===== config.mk =====
export PLATFORM = ihp-sg13g2
export DESIGN_NAME = shared_ram_arbiter_flat
export DESIGN_NICKNAME = d
export VERILOG_FILES = /design/src/rtl/shared_ram_arbiter_if.sv /design/src/rtl/shared_ram_arbiter.sv /design/src/flat_wrapper.sv
export SDC_FILE = /design/constraint.sdc
export NUM_CORES = 1
export LEC_CHECK = 0
export BUFFER_PORTS_ARGS = -buffer_cell sg13g2_buf_1
export CAP_MARGIN = 15
export CORE_MARGIN = 20
export CORE_UTILIZATION = 34
export DETAILED_ROUTE_END_ITERATION = 6
export PLACE_DENSITY_LB_ADDON = 0.2
export SLEW_MARGIN = 30
export SYNTH_ARGS = -nofsm -noshare
export SYNTH_HDL_FRONTEND = slang
export SYNTH_SLANG_ARGS = --single-unit

===== constraint.sdc =====
create_clock -name clk -period 1.1 [get_ports clk]
set_clock_uncertainty 0.1 [all_clocks]
set_input_delay 0 -clock clk [delete_from_list [all_inputs] [get_ports clk]]
set_output_delay 0 -clock clk [all_outputs]
set_load 0.03 [all_outputs]

===== src/rtl/shared_ram_arbiter_if.sv =====
// Bus bundle between the shared RAM arbiter and its environment.
// Carries the CPU word port (valid/ready, wstrb), NPORTS byte-wide
// peripheral ports (ren/wen/gnt/rvalid) and the four-lane RAM interface.
// slave  : arbiter side
// master : environment side (CPU decoder, peripherals, RAM)
interface shared_ram_arbiter_if #(
  parameter int AW     = 10,
  parameter int NPORTS = 2
);
  logic                   i_cpu_valid;
  logic [AW-1:0]          i_cpu_addr;
  logic [31:0]            i_cpu_wdata;
  logic [3:0]             i_cpu_wstrb;
  logic                   o_cpu_ready;
  logic [31:0]            o_cpu_rdata;
  logic [NPORTS-1:0]      i_bp_ren;
  logic [NPORTS-1:0]      i_bp_wen;
  logic [NPORTS*AW-1:0]   i_bp_addr;
  logic [NPORTS*8-1:0]    i_bp_wdata;
  logic [NPORTS-1:0]      o_bp_gnt;
  logic [NPORTS-1:0]      o_bp_rvalid;
  logic [NPORTS*8-1:0]    o_bp_rdata;
  logic                   o_ram_ce;
  logic [AW-3:0]          o_ram_addr;
  logic [31:0]            o_ram_wdata;
  logic [3:0]             o_ram_we;
  logic [31:0]            i_ram_rdata;

  modport slave (
    input  i_cpu_valid, i_cpu_addr, i_cpu_wdata, i_cpu_wstrb,
    output o_cpu_ready, o_cpu_rdata,
    input  i_bp_ren, i_bp_wen, i_bp_addr, i_bp_wdata,
    output o_bp_gnt, o_bp_rvalid, o_bp_rdata,
    output o_ram_ce, o_ram_addr, o_ram_wdata, o_ram_we,
    input  i_ram_rdata
  );

  modport master (
    output i_cpu_valid, i_cpu_addr, i_cpu_wdata, i_cpu_wstrb,
    input  o_cpu_ready, o_cpu_rdata,
    output i_bp_ren, i_bp_wen, i_bp_addr, i_bp_wdata,
    input  o_bp_gnt, o_bp_rvalid, o_bp_rdata,
    input  o_ram_ce, o_ram_addr, o_ram_wdata, o_ram_we,
    output i_ram_rdata
  );
endinterface


===== src/rtl/shared_ram_arbiter.sv =====
// Shares one single-port 32-bit RAM (four byte lanes, 1-cycle read latency)
// between a CPU word port and NPORTS byte-wide peripheral ports.
// Byte ports win over the CPU unless the CPU has been denied MAX_WAIT
// consecutive cycles. Byte ports are served round-robin (RR=1) or by
// fixed lowest-index priority (RR=0).
// Ports:
//   clk  - clock
//   rst  - synchronous active-high reset
//   bus  - shared_ram_arbiter_if.slave: CPU port, byte ports, RAM lanes
module shared_ram_arbiter #(
  parameter int AW       = 10,
  parameter int NPORTS   = 2,
  parameter bit RR       = 1'b1,
  parameter int MAX_WAIT = 4
) (
  input  logic clk,
  input  logic rst,
  shared_ram_arbiter_if.slave bus
);
  localparam int          PW = (NPORTS > 1) ? $clog2(NPORTS) : 1;
  localparam int unsigned NP = NPORTS;

  logic              cpu_ready_q;
  logic              cpu_pend;
  logic [3:0]        wait_cnt;
  logic [PW-1:0]     rr_ptr;
  logic [NPORTS-1:0] rvalid_q;
  logic [1:0]        rd_lane;

  logic [NPORTS-1:0] bp_req;
  logic              any_req;
  logic              cpu_elig;
  logic              force_cpu;
  logic              grant_cpu;
  logic              grant_bp;
  logic [PW-1:0]     sel;
  logic              sel_found;
  int unsigned       idx;
  logic [AW-1:0]     sel_addr;
  logic [7:0]        sel_wdata;
  logic              sel_wen;
  logic [7:0]        lane_byte;

  assign bp_req   = bus.i_bp_ren | bus.i_bp_wen;
  assign any_req  = |bp_req;
  // A CPU transaction is eligible only until it has been granted once;
  // cpu_pend covers the grant cycle's successor so the RAM is hit exactly once.
  assign cpu_elig  = bus.i_cpu_valid & ~cpu_ready_q & ~cpu_pend;
  assign force_cpu = cpu_elig & (wait_cnt == 4'(MAX_WAIT));
  assign grant_cpu = ~rst & cpu_elig & (force_cpu | ~any_req);
  assign grant_bp  = ~rst & any_req & ~force_cpu;

  // Byte-port selection: scan from rr_ptr (round-robin) or from 0 (fixed).
  always_comb begin
    sel       = '0;
    sel_found = 1'b0;
    idx       = 0;
    for (int unsigned i = 0; i < NP; i++) begin
      idx = RR ? ((32'(rr_ptr) + i) % NP) : i;
      if (!sel_found && bp_req[idx]) begin
        sel       = idx[PW-1:0];
        sel_found = 1'b1;
      end
    end
  end

  assign sel_addr  = bus.i_bp_addr[sel*AW +: AW];
  assign sel_wdata = bus.i_bp_wdata[sel*8 +: 8];
  assign sel_wen   = bus.i_bp_wen[sel];

  always_comb begin
    bus.o_bp_gnt    = '0;
    bus.o_ram_ce    = 1'b0;
    bus.o_ram_addr  = '0;
    bus.o_ram_wdata = '0;
    bus.o_ram_we    = '0;
    if (grant_cpu) begin
      bus.o_ram_ce    = 1'b1;
      bus.o_ram_addr  = bus.i_cpu_addr[AW-1:2];
      bus.o_ram_wdata = bus.i_cpu_wdata;
      bus.o_ram_we    = bus.i_cpu_wstrb;
    end else if (grant_bp) begin
      bus.o_bp_gnt[sel] = 1'b1;
      bus.o_ram_ce      = 1'b1;
      bus.o_ram_addr    = sel_addr[AW-1:2];
      if (sel_wen) begin
        bus.o_ram_wdata = {4{sel_wdata}};
        bus.o_ram_we    = 4'b0001 << sel_addr[1:0];
      end
    end
  end

  always_ff @(posedge clk) begin
    if (rst) begin
      cpu_ready_q <= 1'b0;
      cpu_pend    <= 1'b0;
      wait_cnt    <= '0;
      rr_ptr      <= '0;
      rvalid_q    <= '0;
      rd_lane     <= '0;
    end else begin
      cpu_ready_q <= grant_cpu;
      if (grant_cpu)
        cpu_pend <= 1'b1;
      else if (cpu_ready_q)
        cpu_pend <= 1'b0;

      if (grant_cpu || !bus.i_cpu_valid)
        wait_cnt <= '0;
      else if (cpu_elig && (wait_cnt < 4'(MAX_WAIT)))
        wait_cnt <= wait_cnt + 4'd1;

      rvalid_q <= '0;
      if (grant_bp) begin
        rr_ptr <= (sel == PW'(NPORTS - 1)) ? '0 : sel + 1'b1;
        if (!sel_wen) begin
          rvalid_q[sel] <= 1'b1;
          rd_lane       <= sel_addr[1:0];
        end
      end
    end
  end

  // Completions are masked during reset so an in-flight access reports nothing.
  assign lane_byte       = bus.i_ram_rdata[rd_lane*8 +: 8];
  assign bus.o_cpu_ready = cpu_ready_q & ~rst;
  assign bus.o_cpu_rdata = rst ? '0 : bus.i_ram_rdata;
  assign bus.o_bp_rvalid = rst ? '0 : rvalid_q;
  assign bus.o_bp_rdata  = rst ? '0 : {NPORTS{lane_byte}};
endmodule


===== src/flat_wrapper.sv =====
// flat-port wrapper written by rule: the top's interface ports become plain ports
module shared_ram_arbiter_flat 
#(
  parameter int AW       = 10,
  parameter int NPORTS   = 2,
  parameter bit RR       = 1'b1,
  parameter int MAX_WAIT = 4
)
  (clk, rst, bus_i_cpu_valid, bus_i_cpu_addr, bus_i_cpu_wdata, bus_i_cpu_wstrb, bus_o_cpu_ready, bus_o_cpu_rdata, bus_i_bp_ren, bus_i_bp_wen, bus_i_bp_addr, bus_i_bp_wdata, bus_o_bp_gnt, bus_o_bp_rvalid, bus_o_bp_rdata, bus_o_ram_ce, bus_o_ram_addr, bus_o_ram_wdata, bus_o_ram_we, bus_i_ram_rdata);
  shared_ram_arbiter_if #(.AW(AW), .NPORTS(NPORTS)) bus_i ();
  input  logic clk;
  input  logic rst;
  input wire logic [$bits(bus_i.i_cpu_valid)-1:0] bus_i_cpu_valid;
  input wire logic [$bits(bus_i.i_cpu_addr)-1:0] bus_i_cpu_addr;
  input wire logic [$bits(bus_i.i_cpu_wdata)-1:0] bus_i_cpu_wdata;
  input wire logic [$bits(bus_i.i_cpu_wstrb)-1:0] bus_i_cpu_wstrb;
  output wire logic [$bits(bus_i.o_cpu_ready)-1:0] bus_o_cpu_ready;
  output wire logic [$bits(bus_i.o_cpu_rdata)-1:0] bus_o_cpu_rdata;
  input wire logic [$bits(bus_i.i_bp_ren)-1:0] bus_i_bp_ren;
  input wire logic [$bits(bus_i.i_bp_wen)-1:0] bus_i_bp_wen;
  input wire logic [$bits(bus_i.i_bp_addr)-1:0] bus_i_bp_addr;
  input wire logic [$bits(bus_i.i_bp_wdata)-1:0] bus_i_bp_wdata;
  output wire logic [$bits(bus_i.o_bp_gnt)-1:0] bus_o_bp_gnt;
  output wire logic [$bits(bus_i.o_bp_rvalid)-1:0] bus_o_bp_rvalid;
  output wire logic [$bits(bus_i.o_bp_rdata)-1:0] bus_o_bp_rdata;
  output wire logic [$bits(bus_i.o_ram_ce)-1:0] bus_o_ram_ce;
  output wire logic [$bits(bus_i.o_ram_addr)-1:0] bus_o_ram_addr;
  output wire logic [$bits(bus_i.o_ram_wdata)-1:0] bus_o_ram_wdata;
  output wire logic [$bits(bus_i.o_ram_we)-1:0] bus_o_ram_we;
  input wire logic [$bits(bus_i.i_ram_rdata)-1:0] bus_i_ram_rdata;
  assign bus_i.i_cpu_valid = bus_i_cpu_valid;
  assign bus_i.i_cpu_addr = bus_i_cpu_addr;
  assign bus_i.i_cpu_wdata = bus_i_cpu_wdata;
  assign bus_i.i_cpu_wstrb = bus_i_cpu_wstrb;
  assign bus_o_cpu_ready = bus_i.o_cpu_ready;
  assign bus_o_cpu_rdata = bus_i.o_cpu_rdata;
  assign bus_i.i_bp_ren = bus_i_bp_ren;
  assign bus_i.i_bp_wen = bus_i_bp_wen;
  assign bus_i.i_bp_addr = bus_i_bp_addr;
  assign bus_i.i_bp_wdata = bus_i_bp_wdata;
  assign bus_o_bp_gnt = bus_i.o_bp_gnt;
  assign bus_o_bp_rvalid = bus_i.o_bp_rvalid;
  assign bus_o_bp_rdata = bus_i.o_bp_rdata;
  assign bus_o_ram_ce = bus_i.o_ram_ce;
  assign bus_o_ram_addr = bus_i.o_ram_addr;
  assign bus_o_ram_wdata = bus_i.o_ram_wdata;
  assign bus_o_ram_we = bus_i.o_ram_we;
  assign bus_i.i_ram_rdata = bus_i_ram_rdata;
  shared_ram_arbiter #(.AW(AW), .NPORTS(NPORTS), .RR(RR), .MAX_WAIT(MAX_WAIT)) u_core (.clk(clk), .rst(rst), .bus(bus_i));
endmodule

==> flow_summary.json <==
{
  "netlist_area_sq_um": 3160,
  "initialDrtViolationCount": 168,
  "grt_usage_pct": 9.19,
  "rr_worst_depth": 8,
  "grt-busiest-layer": "Metal2",
  "clk_path_buf_depth": 2,
  "fin_area_sq_um": 5700,
  "worst-setup-path-type": "reg2out",
  "drc_errors": 0,
  "routed_wl_um": 13800,
  "num_tap_cells": 0,
  "setup_slack_ps": -240,
  "power_density_nw_per_um2": 312,
  "grt_pass1_wl_um": 18400,
  "hp-class": "in2reg",
  "placed_cell_area_sq_um": 5060,
  "vdd_ir_drop_max_v": 0.00440,
  "grt_pass1_vias": 2548,
  "arrival_ps": 1240,
  "drv_slew": 0,
  "synth_top_area_cell": "dfrbpq_1",
  "status": "complete, but fails checks",
  "place_ws_ps": -112,
  "period_needed_ps": 1340,
  "min_from": "rst",
  "min_path_cells": 3,
  "final-hold-violation-count": 0,
  "use_metal4_pct": 0,
  "die_y_um": 136,
  "worst_r2r_startpoint": "u_core.rr_ptr$_SDFFE_PP0P_",
  "layout-drive-gt1-share_pct": 24.1,
  "die_area_sq_um": 18600,
  "netlist_top_cells_area": "dfrbpq_1, nor2b_1, o21ai_1, mux4_1, inv_1",
  "fin_crit_sh_pct": 122,
  "wl_per_cell_um": 25.2,
  "ys_types": 31,
  "clkTransAtPathRegs_ps": 40,
  "ys_seq_area_share_pct": 17.1,
  "ys_seq_elements": 11,
  "violations": "negative setup slack",
  "antenna_found_initial": 0,
  "gp_congestion": 0.636,
  "boundaryPins": 219,
  "vias": 2766,
  "rr_endpoint": "u_core.rd_lane[0]$_SDFFE_PP0P_",
  "drv_fanout": 0,
  "total_power_mw": 1.78,
  "worst-path-max-fanout": 7,
  "clkLatencyLatePin_ps": 170,
  "die_w_um": 136,
  "first_pass_iters": 4,
  "synth_top_area_share_pct": 17.1,
  "num_antenna_cells": 0,
  "cap_violations": 0,
  "finalSetupViolCount": 50,
  "fmax_mhz": 746,
  "dpl.hpwl_um": 11700,
  "avgSynthCellArea_sq_um": 11.5,
  "final_nets": 670,
  "timing.max_slew.rel_slack_pct": 92.3,
  "grt_setup_unrepaired": "yes",
  "initial_utilization_pct": 36.3,
  "crit_path_start_kind": "flop",
  "cts_tree": "done",
  "cts_root_buffer": "buf_4",
  "final_core_util_pct": 65.4,
  "grtUsagemetal3_pct": 12.9,
  "r2r_slack_ps": -110,
  "synth_ff_type": "dfrbpq_1",
  "grt_max_degree": 9,
  "cp-end-kind": "output pin",
  "portBuffers": 216,
  "tightest_slew_ps": 194,
  "numCtsBuffers": 3,
  "fin_setup_tns_ps": -9950,
  "metal2_usage_pct": 25.5,
  "htree_levels": 1,
  "ant_nets": 0,
  "grt_overflow_total": 0,
  "syn_inst": 275,
  "cts.sinks": 11,
  "viasPerCell": 5.05,
  "ys_warn_count": 1,
  "hold_end": "u_core.rr_ptr$_SDFFE_PP0P_",
  "num_rows": 24,
  "syn_to_final_growth_pct": 80.5,
  "p_leak_nw": 222,
  "core_area_sq_um": 8710,
  "crit_required_ps": 1000
}
-- synth_stat cells, types with 3 or more instances --
library cell,instances
or2_1,4
inv_1,38
nor2b_1,50
a22oi_1,8
nor4_2,3
nand2b_1,4
a21oi_1,6
nand2_1,23
dfrbpq_1,11
mux4_1,8
nor2_1,10
buf_2,7
mux2_1,10
nor3_1,7
o21ai_1,49
buf_1,16
-- timing repair --
item,in CTS,in global routing
hold buffers,1,0
endpoints found under the hold margin,1,0
setup buffers,9,8
pin swaps,4,20
gates resized for setup,72,47
endpoints found under the setup margin,58,70
-- registers in the layout, summed over array words and instances (netlist names) --
signal	flops
u_core.rr_ptr	1
u_core.cpu_ready_q	1
u_core.wait_cnt	4
u_core.rd_lane	2
u_core.rvalid_q	2
u_core.cpu_pend	1
-- per-layer routing --
layer	routed length, um	vias up	part of all wire [%]
Metal5	0	-	0
Metal4	453	0	3.3
Metal3	5360	74	39
Metal2	8020	1243	58
Metal1	-	1449	-
-- power by group --
| part | switching [mW] | internal, mW | total (mW) |
|---|---|---|---|
| clock | 0.0825 | 0.103 | 0.185 |
| sequential | 0.00850 | 0.563 | 0.571 |
| combinational | 0.568 | 0.451 | 1.02 |
| total | 0.659 | 1.12 | 1.78 |
-- per-stage QoR --
step,std cells,hold slack (ps)
final,548,51.2
after global routing,548,65.3
after CTS,540,28.9
after detailed placement,526,143
after global placement,526,137
after floorplan,285,19.5
-- how the worst max path moves through the flow --
stage                             startpoint                  end  slack [ps]  cells past startpoint
2_1_floorplan  u_core.cpu_ready_q$_SDFF_PP0_  bus_o_ram_wdata[10]         -40                      6
4_1_cts        u_core.cpu_ready_q$_SDFF_PP0_  bus_o_ram_wdata[24]        -220                      7
6_report       u_core.cpu_ready_q$_SDFF_PP0_      bus_o_ram_we[0]        -240                      9
3_5_place_dp      u_core.rr_ptr$_SDFFE_PP0P_  bus_o_ram_wdata[13]        -110                      7
3_3_place_gp      u_core.rr_ptr$_SDFFE_PP0P_   bus_o_ram_wdata[5]         -80                      7
5_1_grt        u_core.cpu_ready_q$_SDFF_PP0_      bus_o_ram_we[0]        -310                      9
-- cells by family (layout without fill, tap and decap cells) --
kind of cell / count (synthesis) / in the layout / share of synthesized area (%)
buf+inv: 65 / 328 / 14.3
xor+xnor: 2 / 2 / 0.920
simple gates: 112 / 112 / 32.3
mux: 18 / 18 / 15.4
compound gates: 66 / 66 / 19.8
other cells: 1 / 11 / 0.230
flops: 11 / 11 / 17.1
-- final cells by class --
type                       instances  area [sq um]
fill                             511          3010
timing repair buffer             285          2500
multi-input combinational        198          2310
sequential                        11           541
inverter                          39           225
tie                               11          79.8
clock buffer                       3          43.5
clock inverter                     1          5.44
-- worst max-delay path, cell delays in order, from the launching register on --
cell	delay, ps
dfrbpq_1	180
nand2b_2	130
or3_2	170
a21o_1	140
buf_8	100
inv_8	40
buf_16	70
nand2_2	40
o21ai_1	50
buf_2	140
-- layout by cell type (no fill, tap or decap), drive strengths merged, types with 10 or more instances in the layout --
cell type | netlist | final
buf | 26 | 287
o21ai | 49 | 49
nor2 | 10 | 10
nor2b | 50 | 50
mux2 | 10 | 10
tiehi | 1 | 11
nand2 | 23 | 23
dfrbpq | 11 | 11
inv | 39 | 40
Note: power is estimated with default switching activity, not from simulation.
